File: config.mk
export PLATFORM = ihp-sg13g2
export DESIGN_NAME = wb_rr_arbiter
export DESIGN_NICKNAME = d
export VERILOG_FILES = /design/src/rtl/wb_pkg.sv /design/src/rtl/wb_rr_pick.sv /design/src/rtl/wb_rr_arbiter.sv
export SDC_FILE = /design/constraint.sdc
export NUM_CORES = 1
export LEC_CHECK = 0
export BUFFER_PORTS_ARGS = -buffer_cell sg13g2_buf_4
export CAP_MARGIN = 15
export CORE_UTILIZATION = 39
export CTS_CLUSTER_SIZE = 8
export DETAILED_ROUTE_END_ITERATION = 10
export PLACE_DENSITY = 0.95
export SYNTH_ARGS = -nofsm -noshare
export SYNTH_HDL_FRONTEND = slang
export SYNTH_SLANG_ARGS = --single-unit
File: constraint.sdc
create_clock -name clk_i -period 2.5 [get_ports clk_i]
set_input_delay 0.5 -clock clk_i [delete_from_list [all_inputs] [get_ports clk_i]]
set_output_delay 0.5 -clock clk_i [all_outputs]
set_load 0.01 [all_outputs]
File: src/rtl/wb_pkg.sv
// Shared types for the Wishbone round-robin arbiter.
// Build option: define WB_ARB_TIMEOUT_EN to add the slave watchdog and the ABORT state.
package wb_pkg;

`ifdef WB_ARB_TIMEOUT_EN
    typedef enum logic [1:0] {
        ST_IDLE,
        ST_GRANT,
        ST_ABORT
    } arb_state_t;
`else
    typedef enum logic [1:0] {
        ST_IDLE,
        ST_GRANT
    } arb_state_t;
`endif

    // Termination kind of a slave transfer.
    typedef enum logic {
        RET_ACK,
        RET_ERR
    } ret_t;

endpackage

File: src/rtl/wb_rr_pick.sv
// Combinational round-robin picker: first requester strictly after last_i,
// wrapping from NUM_MASTERS-1 back to 0.
module wb_rr_pick #(
    parameter int unsigned NUM_MASTERS = 4,
    parameter int unsigned IDX_W       = 2
) (
    input  logic [NUM_MASTERS-1:0] req_i,
    input  logic [IDX_W-1:0]       last_i,
    output logic                   valid_o,
    output logic [IDX_W-1:0]       idx_o
);

    // Scan masters in rotated priority order, keep the first hit.
    always_comb begin
        logic [IDX_W-1:0] cand;
        valid_o = 1'b0;
        idx_o   = '0;
        cand    = '0;
        for (int unsigned k = 1; k <= NUM_MASTERS; k++) begin
            cand = IDX_W'((32'(last_i) + k) % NUM_MASTERS);
            if (!valid_o && req_i[cand]) begin
                valid_o = 1'b1;
                idx_o   = cand;
            end
        end
    end

endmodule

File: src/rtl/wb_rr_arbiter.sv
// Round-robin Wishbone arbiter: NUM_MASTERS masters share one slave.
// Build option: define WB_ARB_TIMEOUT_EN to enable the stalled-strobe watchdog
// (TIMEOUT_CYCLES), which errors the master and parks in ABORT until it drops cyc.
module wb_rr_arbiter
    import wb_pkg::*;
#(
    parameter int unsigned NUM_MASTERS    = 4,
    parameter int unsigned ADDR_WIDTH     = 16,
    parameter int unsigned DATA_WIDTH     = 32,
    parameter int unsigned GRANULE        = 8,
    parameter int unsigned TIMEOUT_CYCLES = 16,
    localparam int unsigned SEL_WIDTH     = DATA_WIDTH / GRANULE,
    localparam int unsigned IDX_W         = (NUM_MASTERS > 1) ? $clog2(NUM_MASTERS) : 1
) (
    input  logic                              clk_i,
    input  logic                              rst_i,
    input  logic [NUM_MASTERS-1:0]            m_cyc_i,
    input  logic [NUM_MASTERS-1:0]            m_stb_i,
    input  logic [NUM_MASTERS-1:0]            m_we_i,
    input  logic [NUM_MASTERS*ADDR_WIDTH-1:0] m_adr_i,
    input  logic [NUM_MASTERS*DATA_WIDTH-1:0] m_dat_i,
    input  logic [NUM_MASTERS*SEL_WIDTH-1:0]  m_sel_i,
    output logic [DATA_WIDTH-1:0]             m_dat_o,
    output logic [NUM_MASTERS-1:0]            m_ack_o,
    output logic [NUM_MASTERS-1:0]            m_err_o,
    output logic                              s_cyc_o,
    output logic                              s_stb_o,
    output logic                              s_we_o,
    output logic [ADDR_WIDTH-1:0]             s_adr_o,
    output logic [DATA_WIDTH-1:0]             s_dat_o,
    output logic [SEL_WIDTH-1:0]              s_sel_o,
    input  logic [DATA_WIDTH-1:0]             s_dat_i,
    input  logic                              s_ack_i,
    input  logic                              s_err_i,
    output logic [NUM_MASTERS-1:0]            gnt_o
);

    if (NUM_MASTERS < 2 || TIMEOUT_CYCLES < 1) begin : g_bad_cfg
        $error("wb_rr_arbiter: NUM_MASTERS must be >= 2 and TIMEOUT_CYCLES >= 1");
    end

    arb_state_t             state_q, state_d;
    logic [IDX_W-1:0]       gidx_q, gidx_d;
    logic [IDX_W-1:0]       last_q, last_d;
    logic [NUM_MASTERS-1:0] gnt_d;
    logic                   pick_valid;
    logic [IDX_W-1:0]       pick_idx;

    logic                   g_cyc, g_stb, g_we;
    logic [ADDR_WIDTH-1:0]  g_adr;
    logic [DATA_WIDTH-1:0]  g_dat;
    logic [SEL_WIDTH-1:0]   g_sel;

`ifdef WB_ARB_TIMEOUT_EN
    localparam int unsigned CNT_W = $clog2(TIMEOUT_CYCLES + 1);
    logic [CNT_W-1:0] cnt_q, cnt_d;
`endif

    wb_rr_pick #(
        .NUM_MASTERS (NUM_MASTERS),
        .IDX_W       (IDX_W)
    ) u_pick (
        .req_i   (m_cyc_i),
        .last_i  (last_q),
        .valid_o (pick_valid),
        .idx_o   (pick_idx)
    );

    // Select the currently granted master's bus signals.
    always_comb begin
        g_cyc = 1'b0;
        g_stb = 1'b0;
        g_we  = 1'b0;
        g_adr = '0;
        g_dat = '0;
        g_sel = '0;
        for (int unsigned i = 0; i < NUM_MASTERS; i++) begin
            if (gidx_q == IDX_W'(i)) begin
                g_cyc = m_cyc_i[i];
                g_stb = m_stb_i[i];
                g_we  = m_we_i[i];
                g_adr = m_adr_i[i*ADDR_WIDTH +: ADDR_WIDTH];
                g_dat = m_dat_i[i*DATA_WIDTH +: DATA_WIDTH];
                g_sel = m_sel_i[i*SEL_WIDTH +: SEL_WIDTH];
            end
        end
    end

    // Next-state, grant and slave/master routing.
    always_comb begin
        state_d = state_q;
        gidx_d  = gidx_q;
        last_d  = last_q;
        gnt_d   = gnt_o;
        s_cyc_o = 1'b0;
        s_stb_o = 1'b0;
        s_we_o  = 1'b0;
        s_adr_o = '0;
        s_dat_o = '0;
        s_sel_o = '0;
        m_dat_o = '0;
        m_ack_o = '0;
        m_err_o = '0;
`ifdef WB_ARB_TIMEOUT_EN
        cnt_d   = '0;
`endif
        case (state_q)
            ST_IDLE: begin
                if (pick_valid) begin
                    gidx_d           = pick_idx;
                    gnt_d            = '0;
                    gnt_d[pick_idx]  = 1'b1;
                    state_d          = ST_GRANT;
                end
            end
            ST_GRANT: begin
                if (g_cyc) begin
                    s_cyc_o = 1'b1;
                    s_stb_o = g_stb;
                    s_we_o  = g_we;
                    s_adr_o = g_adr;
                    s_dat_o = g_dat;
                    s_sel_o = g_sel;
                    m_dat_o = s_dat_i;
                    m_ack_o = gnt_o & {NUM_MASTERS{s_ack_i}};
                    m_err_o = gnt_o & {NUM_MASTERS{s_err_i}};
`ifdef WB_ARB_TIMEOUT_EN
                    if (g_stb && !s_ack_i && !s_err_i) begin
                        if (cnt_q == CNT_W'(TIMEOUT_CYCLES - 1)) begin
                            m_err_o = gnt_o;
                            state_d = ST_ABORT;
                        end else begin
                            cnt_d = cnt_q + 1'b1;
                        end
                    end
`endif
                end else begin
                    last_d  = gidx_q;
                    gnt_d   = '0;
                    state_d = ST_IDLE;
                end
            end
`ifdef WB_ARB_TIMEOUT_EN
            ST_ABORT: begin
                if (!g_cyc) begin
                    last_d  = gidx_q;
                    gnt_d   = '0;
                    state_d = ST_IDLE;
                end
            end
`endif
            default: begin
                gnt_d   = '0;
                state_d = ST_IDLE;
            end
        endcase
    end

    // State, grant and round-robin pointer registers.
    always_ff @(posedge clk_i or negedge rst_i) begin
        if (!rst_i) begin
            state_q <= ST_IDLE;
            gidx_q  <= '0;
            last_q  <= IDX_W'(NUM_MASTERS - 1);
            gnt_o   <= '0;
`ifdef WB_ARB_TIMEOUT_EN
            cnt_q   <= '0;
`endif
        end else begin
            state_q <= state_d;
            gidx_q  <= gidx_d;
            last_q  <= last_d;
            gnt_o   <= gnt_d;
`ifdef WB_ARB_TIMEOUT_EN
            cnt_q   <= cnt_d;
`endif
        end
    end

endmodule

==> metrics, run 1 <==
normalized max-slew margin 84.1%; peak supply drop 4.89 mV; DRC errors left 0; Seq/Total Area, Yosys 10.2%; RSZ-0062 raised after global routing false; Tmin final around 2200 ps; chip height between 100 and 150 um; Worst Max-Slew Pin Slew 398 ps; Iter 0 DRT Violations 306; final RePlAce weighted congestion ~0.7; vias in the first global route 3520; CTS H-Tree Depth 1; status completed; Hold Path Class reg2reg; final hold viol count 0; first-pass GRT wire length 33300 um; port bufs 354; Syn Inst Count 230; number of nets in the layout around 850; Max Cap Violations 0; Die ar. 0.0197 mm2; Worst-path clk slew about 40 ps; Synth top area share 48.5%; Worst EP required around 2000 ps; vias post-DR 3409; fraction of layout cells with a size suffix above 1 60.3%; area grow syn2layout 114%; ANT nets after route 0; DR WL/cell 41.2 um; CP startpoint kind flip-flop; All-Layer GR Usage 16.3%; Worst Path Max Fanout 8; power per cell area 359 mW/mm2; setup TNS 0 ps; critical path data arrival time 1670 ps; CTS Buffer Depth 2; Setup CP Type reg2out; hpwl dp 23000 um; CTS Sinks 9; Rows 27; pre-CTS setup slack 420 ps; mapped cell area approximately 0.0043 mm2; post-CTS resize count 0; insertion delay to the later sink of the worst-skew pair roughly 170 ps; period utilisation layout between 80 and 90%; #FFs+latches synth 9; die outline width 140 um; Mapped Avg Cell Area 18.8 um2; TritonCTS clock tree built; Synthesized Nets 486; largest cells by area after synthesis mux4_1 (49%), and2_1 (20%), dfrbpq_1 (10%); endpoint class of the critical path primary output; CTS buffer count 3; clock skew 3.59 ps; leakage 219 nW; I/O pin total 355; warning count from the yosys run 1; final wirelength around 24000 um; fmax 461 MHz; CTS Root Cell buf_4; Worst Slack Setup Final 331 ps; Yosys cell types 24; hold_buf cts 0; Initial DRT Pass Iterations 4; largest area contributor in the netlist mux4_1; largest net degree at the start of global routing 9; initial core utilization 40.5%; gr ovfl total 0; Setup Buffers After CTS 0; Vias/cell 5.74; initial antenna violation count 0; core area around 0.011 mm2; # setup viols final 0; n_taps 0; Slew Viols, Final 0; fillers roughly 340; number of diodes 0; max-fanout violation count 0
-- registers in the layout (all words and copies together), names as in the netlist --
| register | cells |
|---|---|
| gnt_o | 4 |
| gidx_q | 2 |
| last_q | 2 |
| state_q | 1 |
-- stage by stage --
stage	power, mW	hold WS (ps)	util (%)	instance area, um2	instances
after floorplan	2.27	301	-	4320	230
after global placement	3.17	306	86.3	9210	590
after detailed placement	3.23	311	86.3	9210	590
after CTS	3.32	325	86.7	9260	594
after global routing	3.49	335	86.7	9260	594
final	3.33	318	86.7	9260	594
-- critical path: stages, from the launching register on --
cell	delay (ps)
dfrbpq_1	320
buf_1	280
buf_1	390
mux4_1	320
and2_1	100
buf_4	80
-- final timing paths --
check | start | to | slack [ps] | depth (start not counted)
setup / recovery | gidx_q[1] | s_adr_o[6] | 330 | 5
hold / removal | gnt_o[0] | gnt_o[0] | 320 | 2
setup reg to reg | gidx_q[1] | state_q[0] | 1290 | 4
hold reg to reg | gnt_o[0] | gnt_o[0] | 320 | 2
max in group asynchronous | rst_i | gnt_o[0] | 1700 | 2
min in group asynchronous | rst_i | last_q[0] | 500 | 1
-- routing by layer --
metal | GRT usage, % | routed length [um] | up-vias
Metal5 | 0 | 0 | -
Metal4 | 1.28 | 1320 | 0
Metal3 | 26.4 | 11700 | 149
Metal2 | 39.3 | 11400 | 1610
Metal1 | - | - | 1650
-- logic make-up after synthesis --
family,after synthesis,share of synthesized area (%)
AOI/OAI and AO/OA,11,2.60
buffers and inverters,30,11.6
DFF,9,10.2
muxes,57,49.3
and+or+nand+nor,123,26.2
-- synth_stat cells --
library cell and number:
and2_1 94, mux4_1 55, buf_8 12, dfrbpq_1 9, nor2_1 7, buf_1 6, buf_2 6, and3_1 5
a21oi_1 4, nand2_1 4, o21ai_1 4, inv_1 3, nand2b_1 3, nand3_1 3, a21o_1 2, buf_16 2
mux2_1 2, nor2b_1 2, or2_1 2, a221oi_1 1, buf_4 1, nor4_1 1, nor4_2 1, or3_1 1
-- cell type report --
class | count | area [um2] | area share [%]
multi-input combinational | 191 | 3380 | 36.5
sequential | 9 | 441 | 4.76
clock inverter | 1 | 5.44 | 0.0588
timing repair buffer | 387 | 5380 | 58.1
inverter | 3 | 16.3 | 0.176
clock buffer | 3 | 43.5 | 0.470
-- where the power goes --
| part | switching (mW) | total (mW) | internal (mW) |
|---|---|---|---|
| registers | 0.0613 | 0.354 | 0.293 |
| clock network | 0.0324 | 0.0776 | 0.0451 |
| logic | 1.10 | 2.90 | 1.80 |
-- cell usage in the layout, fill, tap and decap left out --
master      n
a21o_1      2
a21oi_1     4
a221oi_1    1
and2_1     94
and3_1      5
buf_1      33
buf_4     357
dfrbpq_1    9
inv_1       4
mux2_1      2
mux4_1     55
nand2_1     4
nand2b_1    3
nand3_1     3
nor2_1      7
nor2b_1     2
nor4_1      1
nor4_2      1
o21ai_1     4
or2_1       2
or3_1       1
(Power assumes the default switching activity.)
==> inputs of run 2 (changes only) <==
Settings changed: SYNTH_HIERARCHICAL from default to 1.
==> metrics, run 2 <==
status completed; power share of the combinational group 87.6%; clock skew around 5.5 ps; Worst Path Max Fanout 8; most frequent cells in the layout buf_4 (357), and2_1 (90), mux4_1 (54); Crit-path slowest cell buf_1; area grow syn2layout 117%; DRC errors left 0; largest net degree at the start of global routing 9; Worst R2R End gnt_o[2]; initial core utilization 40.3%; most common cell after layout, fill and taps aside buf_4; CP startpoint kind input port; R2R Setup Slk 1270 ps; Mapped Avg Cell Area 18.1 um2; Max Cap Violations 0; fraction of layout cells with a size suffix above 1 59.0%; worst-path cell chain buf_4 > mux2_1 > mux2_2 > and2_1 > buf_1 > buf_1 > and2_1 > buf_4; peak supply drop 4.63 mV; Syn Inst Count 237; largest family of logic cells by synthesized area multiplexers; Die ar. between 0.015 and 0.02 mm2; Worst Setup EP s_adr_o[11]; Rows 27; Worst-path clk slew 30 ps; sequential share of power roughly 10%; leakage 211 nW; P_sw approximately 1.2 mW; #FFs+latches synth 9; hold_buf cts 0; Seq/Total Area, Yosys 10.3%; critical register-to-register path startpoint last_q[0]; normalized max-slew margin a little over four fifths; chip height 140 um; mapped cell area between 0.004 and 0.005 mm2; warning count from the yosys run 4; Yosys cell types 24; clock share of power 2.3%; Largest Register gnt_o; Hold Path Class reg2reg; final design utilization 87.6%; max-fanout violation count 0; DR WL/cell approximately 41 um; CTS Buffer Depth 2; Synth top area share 47.8%; synth cell count leaders and2_1 (90), mux4_1 (54), buf_8 (10); vias in the first global route around 3500; number of nets in the layout 864; CTS H-Tree Depth 1; insertion delay to the later sink of the worst-skew pair roughly 170 ps; Slew Viols, Final 0; All-Layer GR Usage 16.5%; TritonCTS clock tree built; ANT nets after route 0; critical path data arrival time ~1600 ps; top_reg_cell synth dfrbpq_1; setup TNS 0 ps; Setup CP Type in2out; DP Area 0.00930 mm2; mux cell area share after synthesis 50.0%; reg2reg path depth 7; Finished Cell Area roughly 0.0094 mm2; Worst EP required 2000 ps; endpoint class of the critical path primary output; Tmin final 2140 ps; post-synthesis simple-gate area fraction 25.8%; Synthesized Nets 493; CP max stage delay 210 ps; # setup viols final 0; compound-gate portion of the synthesized area 3.54%; gr ovfl total 0; port bufs 354; Initial DRT Pass Iterations 4; power per cell area 363 mW/mm2; CTS buffer count 3; vias post-DR 3522; hpwl dp 23500 um; Worst Max-Slew Pin Slew between 400 and 500 ps; final RePlAce weighted congestion roughly 0.59; n_taps 0; largest cells by area after synthesis mux4_1 (48%), and2_1 (19%), dfrbpq_1 (10%); die outline width approximately 140 um; max reg flops 4; fmax 467 MHz; P_int 2.15 mW; XOR/XNOR Fraction of Synth Area 0%; Vias/cell 5.80; CTS Root Cell buf_4; Setup Buffers After CTS 0; post-CTS resize count 0; final wirelength 25000 um; period utilisation layout 85.7%; initial antenna violation count 0; first-pass GRT wire length 33800 um; switching portion of total power 36.7%; Iter 0 DRT Violations 367; largest area contributor in the netlist mux4_1; top-count cell post-synth and2_1; CTS Sinks 9; CP startpoint m_cyc_i[1]; final hold viol count 0; Post-Place Cells about 600; core area approximately 0.011 mm2; I/O pin total between 300 and 400; RSZ-0062 raised after global routing false; number of diodes 0; Regs by FF count gnt_o: 4 flops, gidx_q: 2 flops, last_q: 2 flops; non-filler instance count after layout 607
[run 2: logic make-up after synthesis]
group | Yosys count
muxes | 59
AOI/OAI and AO/OA | 16
and+or+nand+nor | 120
buffers and inverters | 33
DFF | 9
[run 2: power by group through the flow]
stage	Combinational [mW]	Sequential [mW]	Clock [mW]
after floorplan	1.92	0.323	0
after global placement	2.86	0.343	0
after detailed placement	2.95	0.345	0
after CTS	2.96	0.343	0.0776
after global routing	3.11	0.350	0.0825
final	2.97	0.343	0.0768
[run 2: area by class of cell]
class	instances	area (um2)
fillers	355	1330
inverters	8	43.5
flip-flops and latches	9	441
repair buffers	391	5410
clock inverters	1	5.44
multi-input cells	195	3410
clock buffers	3	43.5
[run 2: worst min-delay path by stage]
stage	from	endpoint	cells past startpoint
floorplan	last_q[0]	last_q[0]	2
CTS	last_q[0]	last_q[0]	2
global placement	last_q[0]	last_q[0]	2
finish	last_q[0]	last_q[0]	2
detailed placement	last_q[0]	last_q[0]	2
global route	last_q[0]	last_q[0]	2
[run 2: worst max-delay path: cells and delay by family]
kind,cells,cell delay (ps)
simple gates,2,300
mux,2,260
buf+inv,4,570
[run 2: metal layers]
layer / routed length, um / track usage (%)
Metal2: 13500 / 44.3
Metal3: 10300 / 23.3
Metal4: 1260 / 0.975
Metal5: 0 / 0
[run 2: per-stage QoR]
step	worst slack, ps	hold WS (ps)	total power [mW]
after floorplan	828	282	2.24
final	358	318	3.39
after CTS	379	317	3.38
after global routing	281	352	3.55
after global placement	436	294	3.20
after detailed placement	384	306	3.29
==> inputs of run 3 (changes only) <==
Settings changed: CORE_UTILIZATION 39 to 32, PLACE_DENSITY 0.95 to 0.86, SYNTH_HIERARCHICAL 1 to default.
Clock period 2.5 ns to 1.9 ns, I/O delays scaled along.
==> metrics, run 3 (synthesis gave the netlist of run 1 again) <==
status completed; CTS buffer count 3; CP max stage delay 200 ps; n_taps 0; setup TNS 0 ps; most common cell after layout, fill and taps aside buf_4; Hold Path Depth 2; core area 0.0131 mm2; Setup CP Type in2out; Hold Path Class reg2reg; critical register-to-register path startpoint gidx_q[1]; initial core utilization 32.9%; clock skew 2.07 ps; vias post-DR 3230; final hold viol count 0; Regs by FF count gnt_o: 4 flops, gidx_q: 2 flops, last_q: 2 flops; worst hold start gnt_o[2]; CTS Sinks 9; Slew Viols, Final 0; critical path data arrival time 1390 ps; Die ar. 0.0229 mm2; gr ovfl total 0; # setup viols final 0; max reg flops 4; vias in the first global route approximately 3600; chip height 151 um; CP bufs+invs 4; insertion delay to the later sink of the worst-skew pair 160 ps; die outline width 151 um; peak supply drop 12.5 mV; Worst Path Max Fanout 8; period utilisation layout 93.0%; clock share of power 2.3%; reg2reg path depth 5; TritonCTS clock tree built; Rows 30; Vias/cell 5.36; P_int 2.89 mW; max-fanout violation count 0; hold worst-path end gnt_o[2]; number of nets in the layout 860; initial antenna violation count 0; ANT nets after route 0; power share of the combinational group between 80 and 90%; Crit-path slowest cell mux4_1; Setup Buffers After CTS 0; final RePlAce weighted congestion 0.698; CP startpoint kind input port; endpoint class of the critical path primary output; number of diodes 0; Worst-path clk slew ~40 ps; final wirelength ~23000 um; fraction of layout cells with a size suffix above 1 between 60% and 70%; leakage approximately 360 nW; first-pass GRT wire length 30200 um; Largest Register gnt_o; All-Layer GR Usage 12.4%; R2R Setup Slk 720 ps; Worst Max-Slew Pin Slew 304 ps; CTS Root Cell buf_4; hpwl dp 21100 um; area grow syn2layout 117%; RSZ-0062 raised after global routing false; I/O pin total 355; Worst R2R End state_q[0]; CTS Buffer Depth 2; Max Cap Violations 0; P_sw 1.54 mW; Initial DRT Pass Iterations 4; largest net degree at the start of global routing 9; CTS H-Tree Depth 1; switching portion of total power 34.7%; final hold slack 331 ps; DRC errors left 0; fmax 566 MHz; Tmin final approximately 1800 ps; normalized max-slew margin 87.9%; port bufs between 300 and 400; sequential share of power between 10% and 20%; Worst EP required 1520 ps; most frequent cells in the layout buf_4 (358), and2_1 (94), mux4_1 (55); DR WL/cell 37.4 um; power per cell area 471 mW/mm2; CP delay by family, top buffers and inverters; Iter 0 DRT Violations 156; worst-path cell chain buf_4 > mux4_1 > and2_1 > buf_1 > buf_1 > and2_1 > buf_4
==> run 3: changes by cell type in the layout (fill, tap and decap cells not counted), sizes merged, moves of 2 or more <==
cell and delta:
a21o +2, a21oi -2, and2 +4, and3 -2
buf +5, inv -5, mux2 -3, nand3 -2
nor2 +4, nor3 -5, nor4 +2, o21ai -4
==> run 3: timing repair <==
action / in CTS / in global routing
hold buffers: 0 / 0
gates resized for setup: 0 / 1
endpoints found under the setup margin: 0 / 37
==> run 3: stage by stage <==
step	power, mW	setup slack [ps]	cell area (um2)	util, %	cells
floorplan	2.98	441	4320	-	230
global placement	4.25	176	9330	71.1	599
detailed placement	4.33	136	9330	71.1	599
CTS	4.44	69.0	9380	71.5	603
global route	4.68	26.9	9380	71.5	603
finish	4.42	133	9380	71.5	603
==> run 3: worst register-to-register path: stages, from the launching register on <==
cell	delay (ps)
dfrbpq_2	240
mux4_1	280
and2_1	120
buf_1	160
buf_1	140
or2_1	120
==> run 3: layout make-up <==
| class | count | area (um2) |
|---|---|---|
| flip-flops and latches | 9 | 443 |
| repair buffers | 396 | 5490 |
| multi-input cells | 191 | 3380 |
| inverters | 3 | 16.3 |
| clock inverters | 1 | 5.44 |
| clock buffers | 3 | 43.5 |
| fillers | 570 | 3740 |
==> run 3: per-layer routing <==
layer	wire [um]	track usage (%)	vias to the layer above
Metal1	-	-	1667
Metal2	10600	29.1	1482
Metal3	11300	21.2	81
Metal4	699	0.305	0
Metal5	0	0	-
==> run 3: power by group through the flow <==
stage                     logic, mW  clock network (mW)  registers, mW
final                          3.85               0.101          0.468
after global routing           4.08               0.113          0.481
after CTS                      3.87               0.101          0.468
after detailed placement       3.86                   0          0.470
after global placement         3.78                   0          0.466
after floorplan                2.55                   0          0.432
==> run 3: how the worst max path moves through the flow <==
stage                    start          end  slack (ps)  cells after the start
finish              m_cyc_i[1]   s_dat_o[7]         130                      7
global route         gidx_q[1]   s_dat_o[7]          30                      6
CTS                  gidx_q[1]   s_adr_o[5]          70                      5
detailed placement  m_cyc_i[1]   s_dat_o[7]         140                      7
global placement    m_cyc_i[1]   s_adr_o[3]         180                      7
floorplan           m_cyc_i[1]  m_dat_o[10]         440                      7
